File: config.mk
export PLATFORM = ihp-sg13g2
export DESIGN_NAME = fb_scan_reader
export DESIGN_NICKNAME = d
export VERILOG_FILES = /design/src/rtl/fractal_pkg.sv /design/src/rtl/sync_fifo.sv /design/src/rtl/fb_scan_reader.sv
export SDC_FILE = /design/constraint.sdc
export NUM_CORES = 1
export LEC_CHECK = 0
export BUFFER_PORTS_ARGS = -buffer_cell sg13g2_buf_2
export CORE_ASPECT_RATIO = 1.2
export CORE_MARGIN = 22
export CORE_UTILIZATION = 45
export DETAILED_ROUTE_END_ITERATION = 7
export PLACE_DENSITY_LB_ADDON = 0.05
export SYNTH_ARGS = -nofsm -noshare
export SYNTH_HDL_FRONTEND = slang
export SYNTH_SLANG_ARGS = --single-unit
File: constraint.sdc
create_clock -name Clk_100M -period 1.8 [get_ports Clk_100M]
set_clock_uncertainty 0.05 [all_clocks]
set_input_delay 0.54 -clock Clk_100M [delete_from_list [all_inputs] [get_ports Clk_100M]]
set_output_delay 0.54 -clock Clk_100M [all_outputs]
set_load 0.05 [all_outputs]
File: src/rtl/fractal_pkg.sv
// Shared constants, scan-reader state encoding and iteration-count colour map
// for the fractal frame buffer, its writer and the VGA timing block.
package fractal_pkg;

  localparam int unsigned H_ACTIVE     = 640;
  localparam int unsigned V_ACTIVE     = 480;
  localparam int unsigned FRAME_PIXELS = H_ACTIVE * V_ACTIVE;
  localparam int unsigned MAX_ITER     = 100;
  localparam int unsigned COLOUR_W     = 12;

  typedef enum logic [1:0] {
    ST_IDLE  = 2'd0,
    ST_FLUSH = 2'd1,
    ST_FILL  = 2'd2
  } scan_state_t;

  // Points inside the set are black; others spread the low count bits over RGB.
  function automatic logic [COLOUR_W-1:0] colour_map(input logic [5:0] cnt_lo,
                                                     input logic       in_set);
    if (in_set) return 12'h000;
    return {cnt_lo[1:0], 2'b11, cnt_lo[5:2], ~cnt_lo[3:0]};
  endfunction

endpackage

File: src/rtl/sync_fifo.sv
// Show-ahead synchronous FIFO with synchronous clear; simultaneous push and
// pop are both honoured. DEPTH must be a power of two, at least 2.
module sync_fifo #(
  parameter int unsigned DEPTH = 8,
  parameter int unsigned WIDTH = 8,
  localparam int unsigned AW   = $clog2(DEPTH)
) (
  input  logic             Clk_100M,
  input  logic             reset,
  input  logic             clear,
  input  logic             push,
  input  logic             pop,
  input  logic [WIDTH-1:0] wdata,
  output logic [WIDTH-1:0] rdata,
  output logic [AW:0]      level,
  output logic             empty
);

  logic [WIDTH-1:0] mem [DEPTH];
  logic [AW-1:0]    wr_ptr;
  logic [AW-1:0]    rd_ptr;
  logic             full;
  logic             do_push;
  logic             do_pop;

  assign empty   = (level == '0);
  assign full    = (level == (AW+1)'(DEPTH));
  assign do_pop  = pop & ~empty & ~clear;
  assign do_push = push & ~clear & (~full | do_pop);
  assign rdata   = mem[rd_ptr];

  always_ff @(posedge Clk_100M) begin
    if (reset || clear) begin
      wr_ptr <= '0;
      rd_ptr <= '0;
      level  <= '0;
    end else begin
      if (do_push) wr_ptr <= wr_ptr + AW'(1);
      if (do_pop)  rd_ptr <= rd_ptr + AW'(1);
      level <= level + (AW+1)'(do_push) - (AW+1)'(do_pop);
    end
  end

  // Storage carries no reset; only the pointers define validity.
  always_ff @(posedge Clk_100M) begin
    if (do_push) mem[wr_ptr] <= wdata;
  end

endmodule

File: src/rtl/fb_scan_reader.sv
// Raster-order frame-buffer reader: prefetches iteration counts into a small
// FIFO and pops one per visible pixel tick into the registered colour output.
module fb_scan_reader #(
  parameter int unsigned H_ACTIVE   = fractal_pkg::H_ACTIVE,
  parameter int unsigned V_ACTIVE   = fractal_pkg::V_ACTIVE,
  parameter int unsigned ADDR_W     = 19,
  parameter int unsigned DATA_W     = 8,
  parameter int unsigned FIFO_DEPTH = 8,
  parameter int unsigned MAX_ITER   = fractal_pkg::MAX_ITER
) (
  input  logic              Clk_100M,
  input  logic              reset,
  input  logic              p_tick,
  input  logic              video_on,
  input  logic [9:0]        pixel_y,
  input  logic              display,
  output logic              rd_en,
  output logic [ADDR_W-1:0] addr_r,
  input  logic [DATA_W-1:0] rdata,
  output logic [11:0]       colour,
  output logic              underflow
);

  import fractal_pkg::*;

  localparam int unsigned FRAME = H_ACTIVE * V_ACTIVE;
  localparam int unsigned LVL_W = $clog2(FIFO_DEPTH) + 1;

  scan_state_t       state;
  scan_state_t       nxt;
  logic [9:0]        pixel_y_q;
  logic              frame_end_c;
  logic              rd_pend;
  logic [ADDR_W-1:0] ptr;
  logic [ADDR_W-1:0] ptr_d;
  logic [ADDR_W-1:0] addr_d;
  logic              rd_en_d;
  logic [11:0]       colour_d;
  logic              underflow_d;
  logic              push_c;
  logic              pop_c;
  logic              clear_c;
  logic [DATA_W-1:0] head;
  logic [LVL_W-1:0]  level;
  logic              empty;
  logic [LVL_W:0]    outstanding_c;

  assign frame_end_c   = (pixel_y == 10'(V_ACTIVE)) && (pixel_y_q < 10'(V_ACTIVE));
  assign push_c        = rd_pend & (state == ST_FILL);
  assign clear_c       = (state != ST_FILL);
  assign outstanding_c = (LVL_W+1)'(level) + (LVL_W+1)'(rd_en) + (LVL_W+1)'(rd_pend);

  sync_fifo #(
    .DEPTH (FIFO_DEPTH),
    .WIDTH (DATA_W)
  ) u_fifo (
    .Clk_100M (Clk_100M),
    .reset    (reset),
    .clear    (clear_c),
    .push     (push_c),
    .pop      (pop_c),
    .wdata    (rdata),
    .rdata    (head),
    .level    (level),
    .empty    (empty)
  );

  always_ff @(posedge Clk_100M) begin
    if (reset) state <= ST_IDLE;
    else       state <= nxt;
  end

  always_comb begin
    nxt = state;
    if (!display) begin
      nxt = ST_IDLE;
    end else begin
      case (state)
        ST_IDLE:  if (frame_end_c) nxt = ST_FLUSH;
        ST_FLUSH: nxt = ST_FILL;
        ST_FILL:  if (frame_end_c) nxt = ST_FLUSH;
        default:  nxt = ST_IDLE;
      endcase
    end
  end

  always_comb begin
    rd_en_d     = 1'b0;
    addr_d      = addr_r;
    ptr_d       = ptr;
    colour_d    = colour;
    underflow_d = underflow;
    pop_c       = 1'b0;
    case (state)
      ST_FLUSH: begin
        ptr_d    = '0;
        addr_d   = '0;
        colour_d = 12'h000;
      end
      ST_FILL: begin
        // Reads stop one cycle early when leaving FILL so nothing lands after.
        if (nxt == ST_FILL && outstanding_c < (LVL_W+1)'(FIFO_DEPTH) &&
            ptr < ADDR_W'(FRAME)) begin
          rd_en_d = 1'b1;
          addr_d  = ptr;
          ptr_d   = ptr + ADDR_W'(1);
        end
        if (p_tick) begin
          if (!video_on) begin
            colour_d = 12'h000;
          end else if (empty) begin
            colour_d    = 12'hF00;
            underflow_d = 1'b1;
          end else begin
            pop_c    = 1'b1;
            colour_d = colour_map(head[5:0], head == DATA_W'(MAX_ITER));
          end
        end
      end
      default: colour_d = 12'h000;
    endcase
  end

  always_ff @(posedge Clk_100M) begin
    if (reset) begin
      rd_en     <= 1'b0;
      addr_r    <= '0;
      ptr       <= '0;
      colour    <= 12'h000;
      underflow <= 1'b0;
      rd_pend   <= 1'b0;
      pixel_y_q <= '0;
    end else begin
      rd_en     <= rd_en_d;
      addr_r    <= addr_d;
      ptr       <= ptr_d;
      colour    <= colour_d;
      underflow <= underflow_d;
      rd_pend   <= rd_en;
      pixel_y_q <= pixel_y;
    end
  end

endmodule

==> flow_summary.toml, run 1 <==
[placed_design]
gp_congestion = 0.483
io_buffers = 55
dp_hpwl_um = 15700
place_inst = 775

[routing]
wire_per_inst_um = 25.1
drc = 0
vias_per_cell = 5.51
wl_um = 20900
ant_nets = 0
drtIter0Drc = 197
vias = 4585
drt_pre_antenna_iters = 4

[synthesis]
seq_area_frac_synth_pct = 56.4
synthSimpleGateAreaFrac_pct = 14.7
synth_comb_area_leader = "multiplexers"
synth-compound-area-share_pct = 6.39
yosys_register_bits = 136
synth_area_um2 = 11800
syn_inst = 579
syn_avg_cell_area_um2 = 20.4
synth_cell_types = 36
muxShareOfSynthArea_pct = 15.4
yosysWarnings = 1
synth-xor-area-share_pct = 1.35

[clock_network]
cts_setup_buffers = 0
cts_tree = "done"
root_buffer = "buf_8"
clock-sinks = 136
ctsHoldBuffers = 0
cts_buffers = 49
cts.clk_slew.worst_paths_ps = 30
cts_resized = 0
clock_latency_ps = 370
max-clock-path-buffers = 3
cts-htree-levels = 5

[worst_setup_path]
crit_fanout = 7
critical_path_class = "flip-flop to flip-flop"
r2r_slack_ps = 130
endpoint_kind = "flip-flop"
worstPathArrival_ps = 1860
critical_path_required_ps = 1990
setup.worst_path.start_class = "flip-flop"
r2r_cells = 5
rr_endpoint = "colour[7]"

[floorplanning]
chipWidth_um = 192
initial_core_util_pct = 46.0
tapCellCount = 0
die_area_um2 = 42500
pin_count = 56
core_um2 = 25700
std_cell_rows = 46
die_h_um = 222

[timing]
fin_crit_ps = 1670
hold_viol_final = 0
period_share_pct = 92.8
relSlewSlack_pct = 87.5
rsz0062_at_grt = "no"
worst_pin_slew_ps = 313
drv_fanout = 1
fmax_mhz = 599
drv_slew = 0
finalSetupViolations = 0
tns_ps = 0

[power_and_ir_drop]
switchingPower_mw = 1.17
leakagePower_nw = 773
clkPwrFrac_pct = 47.1
pwr-share-comb_pct = 1.2
power_frac_seq_pct = 51.7
worst_ir_drop_vdd_uv = 15000
p_sw_share_pct = 14.7
p_int_mw = 6.77
powerDensity_nw_per_um2 = 538

[worst_hold_path]
hold_depth = 2
worstHoldStart = "addr_r[4]"
hp-class = "flip-flop to flip-flop"
holdPathEnd = "addr_r[4]"

[global_route]
grt_max_degree = 17
grt.overflow.total = 0
grt_antenna_before_repair = 0
grt_pass1_wl_um = 32600
grt_pass1_vias = 4835
track_usage_pct = 6.86

[final_layout]
area_growth_syn_to_layout_pct = 24.9
drive_gt1_share_pct = 15.9
num_antenna_cells = 0
fin_nets = 849
final_cell_mix = "136 x dfrbpq_1, 136 x tiehi, 76 x mux2_1"
fin_cells = 832

[outcome]
violations = "fanout limit"
status = "complete, but fails checks"

[flow_run]
drv_cap = 0
-- cell families after synthesis --
family,after synthesis
simple gates,192
flops,136
xor+xnor,11
buf+inv,72
mux,88
other cells,1
compound gates,79
-- power by group through the flow --
stage	Combinational [mW]	Clock [mW]	Sequential, mW
after floorplan	0.0599	0	4.13
after global placement	0.0913	0	4.13
after detailed placement	0.0928	0	4.13
after CTS	0.0937	3.79	4.10
after global routing	0.113	3.95	4.10
final	0.0982	3.74	4.10
-- through the flow --
stage               hold WS, ps  cell area (um2)  total power [mW]  setup slack [ps]  utilization (%)
global route                239            14800              8.16              31.9             57.4
finish                      230            14800              7.94               130             57.4
detailed placement          227            13200              4.23              34.2             51.4
CTS                         234            14800              7.99               109             57.4
global placement            220            13200              4.23              49.5             51.4
floorplan                   237            12800              4.19               222                -
-- registers in the layout (all words and copies together) (netlist names), named ones only --
signal,count
u_fifo.mem,64
underflow,1
addr_r,19
rd_pend,1
u_fifo.wr_ptr,3
ptr,19
u_fifo.level,4
u_fifo.rd_ptr,3
colour,11
pixel_y_q,5
state,2
rd_en,1
-- metal layers --
layer / global-route usage (%) / routed length, um
Metal2: 18.6 / 12300
Metal3: 9.83 / 8170
Metal4: 0 / 443
Metal5: 0 / 0
-- how the worst max path moves through the flow --
stage / end / slack, ps / cells after the start
final: colour[7] / 130 / 5
after detailed placement: u_fifo.mem[3][0] / 30 / 8
after CTS: colour[7] / 110 / 5
after global routing: colour[7] / 30 / 5
after global placement: u_fifo.mem[3][0] / 50 / 8
after floorplan: ptr[16] / 220 / 8
-- area by class of cell --
class                   instances  area, um2
fillers                      1353      10900
flip-flops and latches        136       6660
multi-input cells             370       4470
clock buffers                  49       1500
tie cells                     136        987
repair buffers                103        920
inverters                      30        165
clock inverters                 8       43.5
-- critical path, cell delays in order, from the launching register on --
cell	delay (ps)
dfrbpq_1	340
buf_1	300
mux4_1	300
mux2_1	200
nor4_2	250
o21ai_1	110
-- cells in the mapped netlist --
cell / n / area [um2]
dfrbpq_1: 136 / 6660
mux2_1: 76 / 1380
nand2_1: 45 / 327
o21ai_1: 43 / 390
nor2_1: 41 / 298
inv_1: 29 / 158
a21oi_1: 25 / 227
nand3_1: 20 / 181
nor2b_1: 19 / 172
buf_1: 18 / 131
nand2b_1: 14 / 127
nand4_1: 12 / 131
mux4_1: 11 / 419
buf_2: 9 / 81.6
buf_4: 9 / 131
nor3_1: 9 / 81.6
xnor2_1: 8 / 116
nor4_1: 7 / 76.2
a22oi_1: 5 / 54.2
buf_8: 5 / 118
nand3b_1: 5 / 63.5
and2_1: 4 / 36.3
and4_1: 4 / 58.1
nor4_2: 4 / 87.1
a221oi_1: 3 / 43.5
and3_1: 3 / 38.1
xor2_1: 3 / 43.5
a21o_1: 2 / 25.4
nor2b_2: 2 / 25.4
or4_1: 2 / 29.0
a21oi_2: 1 / 14.5
buf_16: 1 / 45.4
inv_2: 1 / 7.26
mux2_2: 1 / 20.0
nand2_2: 1 / 10.9
tiehi: 1 / 7.26
No activity file was read; power rests on OpenSTA's default activity.
==> inputs of run 2 (changes only) <==
CTS_BUF_LIST = sg13g2_buf_4 sg13g2_buf_8 sg13g2_buf_16   (was unset)
SETUP_SLACK_MARGIN = 0.3   (was unset)
==> run 2 against run 1 <==
- the run still ends with fanout limit unresolved
- sequential share of layout area shrank 0.64 points
- design area up 1.5%
- via count rose by 2.2%
- non-clock buffer count is 7 higher
- maximum frequency grew 9.3%
- register-to-register slack improved by 180 ps
- total power down 0.49%
- critical path type is now input pin to flip-flop
- largest power group unchanged
==> flow_summary.toml, run 2 (same netlist as run 1, synthesis figures left out) <==
[power_and_ir_drop]
finalPower_mw = 7.90
powerDensity_nw_per_um2 = 527
worst_ir_drop_vdd_uv = 5210
leakagePower_nw = 766

[timing]
drv_fanout = 1
hold_viol_final = 0
holdWs_ps = 227
fin_crit_ps = 1530
rsz0062_at_grt = "yes"
worst_pin_slew_ps = 316
setup_slack_ps = 272
finalSetupViolations = 0
fmax_mhz = 654
relSlewSlack_pct = 87.4
drv_slew = 0
tns_ps = 0
period_share_pct = 84.9

[floorplanning]
chipWidth_um = 192
pin_count = 56
die_area_um2 = 42500
initial_core_util_pct = 46.0
tapCellCount = 0
core_um2 = 25700
std_cell_rows = 46
die_h_um = 222

[flow_run]
drv_cap = 0

[clock_network]
max-clock-path-buffers = 3
root_buffer = "buf_8"
clock_latency_ps = 370
cts.clk_slew.worst_paths_ps = 20
cts-htree-levels = 5
ctsHoldBuffers = 0
cts_buffers = 49
clock-sinks = 136
cts_tree = "done"

[routing]
ant_nets = 0
vias_per_cell = 5.59
drc = 0
metal4WireLength_um = 664
wire_per_inst_um = 24.5
drtIter0Drc = 247
top_layer_used = "Metal4"
wl_metal2_um = 11900
wl_um = 20600
drt_pre_antenna_iters = 4
dr_wl_metal3_um = 8010
vias = 4688

[final_layout]
top_regs = "u_fifo.mem: 64 flops, addr_r: 19 flops, ptr: 19 flops"
regArea_um2 = 6670
area_growth_syn_to_layout_pct = 26.8
final_area_um2 = 15000
final_util_pct = 58.3
largest_register_ffs = 64
fin_nets = 856
num_antenna_cells = 0
final_common_cell = "tiehi"
nFillCells = 1350
regMostFlops = "u_fifo.mem"
drive_gt1_share_pct = 18.2
multiInputGateArea_um2 = 4530
fin_cells = 839
final_cell_mix = "136 x tiehi, 132 x dfrbpq_1, 75 x mux2_1"

[global_route]
grt_antenna_before_repair = 0
grt_max_degree = 17
grt_pass1_vias = 4812
grt.overflow.total = 0
grt_pass1_wl_um = 31700
track_usage_pct = 6.63

[outcome]
status = "complete, but fails checks"
violations = "fanout limit"

[worst_setup_path]
path_buf_inv = 3
cp_cell_sequence = "buf_2 > nor4_2 > nand4_1 > o21ai_1 > o21ai_1 > buf_4 > buf_8 > nand3_1 > mux2_1"
critical_path_required_ps = 2000
critical_path_depth = 9
setup.worst_path.start_class = "input pin"
cp_slowest_stage_delay_ps = 220
cpLargestDelayFamily = "simple AND/OR/NAND/NOR gates"
path_common_cell = "o21ai_1"
cp_slowest_cell = "o21ai_1"
r2r_cells = 8
critical_path_class = "input pin to flip-flop"
worstPathArrival_ps = 1730
endpoint_kind = "flip-flop"
crit_fanout = 5

[placed_design]
post_dp_cell_area_um2 = 13200
place_inst = 770
io_buffers = 55
gp_congestion = 0.490
dp_hpwl_um = 15100
dp_worst_setup_slack_ps = -9.40

[worst_hold_path]
hold_depth = 2
hp-class = "flip-flop to flip-flop"
## run 2: changes by cell type in the layout (fill, tap and decap cells not counted), moves of 3 or more
| cell | change |
|---|---|
| buf_4 | +3 |
| a21oi_2 | +3 |
| dfrbpq_1 | -4 |
| a21oi_1 | -3 |
| dfrbpq_2 | +4 |
| buf_8 | +6 |
| buf_2 | -3 |
## run 2: what timing repair did
item,4_1_cts,5_1_grt
gates resized for setup,7,19
setup endpoints to repair,22,45
setup buffers,6,6
pin swaps,5,15
## run 2: path summary, 6_finish.rpt
| kind | start | end | slack, ps |
|---|---|---|---|
| max | pixel_y[3] | ptr[17] | 270 |
| min | addr_r[16] | addr_r[16] | 230 |
| max reg2reg | ptr[16] | ptr[17] | 310 |
| min reg2reg | addr_r[16] | addr_r[16] | 230 |
## run 2: power by group
group	internal (mW)	total (mW)	switching (mW)
sequential	4.10	4.10	0.00106
clock	2.64	3.70	1.06
combinational	0.0253	0.0958	0.0703
## run 2: layout make-up
| type | count | share of cell area, % |
|---|---|---|
| clock buffers | 49 | 10.0 |
| flip-flops and latches | 136 | 44.5 |
| tie cells | 136 | 6.59 |
| clock inverters | 8 | 0.291 |
| inverters | 30 | 1.11 |
| repair buffers | 110 | 7.24 |
| multi-input cells | 370 | 30.2 |
## run 2: metal layers
metal	vias to the layer above	track usage, %
Metal5	-	0
Metal3	105	9.26
Metal4	0	0.255
Metal2	2069	18.1
Metal1	2514	-
## run 2: worst reg2reg max path: cells and delay by family (launching register included)
kind / cells / stage delay [ps]
AO/OA/AOI/OAI: 2 / 280
flip-flops: 1 / 210
buffers and inverters: 2 / 250
multiplexers: 1 / 160
AND/OR/NAND/NOR: 3 / 430
==> inputs of run 3 (changes only) <==
clock period = 1.24 ns   (was 1.8 ns; I/O delays follow)
==> run 3 against run 2 <==
- the run ends with fanout limit, setup timing unresolved
- non-clock buffer count rose by 162
- critical path depth fell by 1
- clock-buffer cell count did not move
- design area rose by 18%
==> flow_summary.toml, run 3 (same netlist as run 1, synthesis figures left out) <==
[outcome]
status = "complete, but fails checks"
violations = "fanout limit, setup timing"

[timing]
relSlewSlack_pct = 90.8
period_share_pct = 113
drv_slew = 0
hold_viol_final = 0
worst_pin_slew_ps = 231
rsz0062_at_grt = "yes"
setup_slack_ps = -167
holdWs_ps = 175
drv_fanout = 1
fin_crit_ps = 1410
tns_ps = -5730
finalSetupViolations = 75
fmax_mhz = 711

[floorplanning]
tapCellCount = 0
core_um2 = 25700
pin_count = 56
chipWidth_um = 192
die_area_um2 = 42500
initial_core_util_pct = 46.0
die_h_um = 222
std_cell_rows = 46

[worst_setup_path]
path_buf_inv = 2
cpLargestDelayFamily = "simple AND/OR/NAND/NOR gates"
cp_slowest_cell = "or4_1"
critical_path_class = "flip-flop to flip-flop"
r2r_cells = 8
endpoint_kind = "flip-flop"
cp_cell_sequence = "nor3_2 > a221oi_1 > or4_1 > o21ai_1 > buf_4 > buf_8 > nand3b_1 > a21oi_1"
cp_slowest_stage_delay_ps = 220
setup.worst_path.start_class = "flip-flop"
critical_path_depth = 8
worstPathArrival_ps = 1590
critical_path_required_ps = 1420
crit_fanout = 7

[clock_network]
ctsHoldBuffers = 0
clock-sinks = 136
cts_tree = "done"
cts-htree-levels = 5
clock_latency_ps = 370
cts.clk_slew.worst_paths_ps = 30
cts_buffers = 49
root_buffer = "buf_8"
max-clock-path-buffers = 3

[placed_design]
gp_congestion = 0.477
dp_hpwl_um = 16800
io_buffers = 55

[flow_run]
drv_cap = 0

[final_layout]
final_common_cell = "buf_1"
fin_nets = 1018
area_growth_syn_to_layout_pct = 49.1
num_antenna_cells = 0
drive_gt1_share_pct = 28.1
final_cell_mix = "145 x buf_1, 136 x tiehi, 104 x buf_8"
nFillCells = 1159
top_regs = "u_fifo.mem: 64 flops, addr_r: 19 flops, ptr: 19 flops"
regMostFlops = "u_fifo.mem"
largest_register_ffs = 64

[global_route]
track_usage_pct = 7.63
grt_pass1_vias = 5530
grt_max_degree = 17
grt_antenna_before_repair = 0
grt.overflow.total = 0
grt_pass1_wl_um = 36800

[routing]
vias_per_cell = 5.24
wire_per_inst_um = 23.4
wl_um = 23400
drc = 0
drtIter0Drc = 318
vias = 5250
ant_nets = 0
drt_pre_antenna_iters = 4

[worst_hold_path]
hold_depth = 3
hp-class = "input pin to flip-flop"

[power_and_ir_drop]
powerDensity_nw_per_um2 = 658
finalPower_mw = 11.6
leakagePower_nw = 662
worst_ir_drop_vdd_uv = 17200
[run 3: what timing repair did]
item                                    4_1_cts  5_1_grt
gates resized for setup                     163       36
setup buffers                                60       20
endpoints found under the setup margin      162      163
pin swaps                                    33       21
[run 3: area by class of cell]
cell class              count  area [um2]  area share (%)
clock buffers              49        1500            8.54
clock inverters             9        49.0           0.278
inverters                  30         167           0.948
multi-input cells         370        4730            26.9
flip-flops and latches    136        6740            38.2
tie cells                 136         987            5.60
repair buffers            272        3440            19.5
[run 3: routing by layer]
metal | share of wire (%) | wire [um] | vias to the layer above | GRT usage [%]
Metal4 | 2.8 | 648 | 0 | 0
Metal2 | 61 | 14300 | 2316 | 22.0
Metal5 | 0 | 0 | - | 0
Metal1 | - | - | 2842 | -
Metal3 | 36 | 8450 | 92 | 9.95
[run 3: power breakdown]
group | switching [mW] | internal [mW]
sequential | 0.00147 | 5.96
combinational | 0.118 | 0.0711
clock | 1.59 | 3.84
total | 1.71 | 9.87
[run 3: tightest hold or removal path: stages]
cell and delay (ps):
buf_2 60, buf_1 60, nor2b_1 70
[run 3: worst paths after layout]
check	endpoint	startpoint	slack (ps)
max	ptr[11]	ptr[16]	-170
min	pixel_y_q[9]	pixel_y[9]	180
max reg2reg	ptr[11]	ptr[16]	-170
min reg2reg	u_fifo.mem[5][2]	u_fifo.mem[5][2]	260
[run 3: per-stage QoR]
stage	worst slack [ps]	utilization (%)	cell area, um2	cells
2_1_floorplan	-148	-	13000	714
3_3_place_gp	-384	55.3	14200	864
3_5_place_dp	-339	55.3	14200	864
4_1_cts	-190	67.0	17200	982
5_1_grt	-254	68.5	17600	1002
6_report	-167	68.5	17600	1002
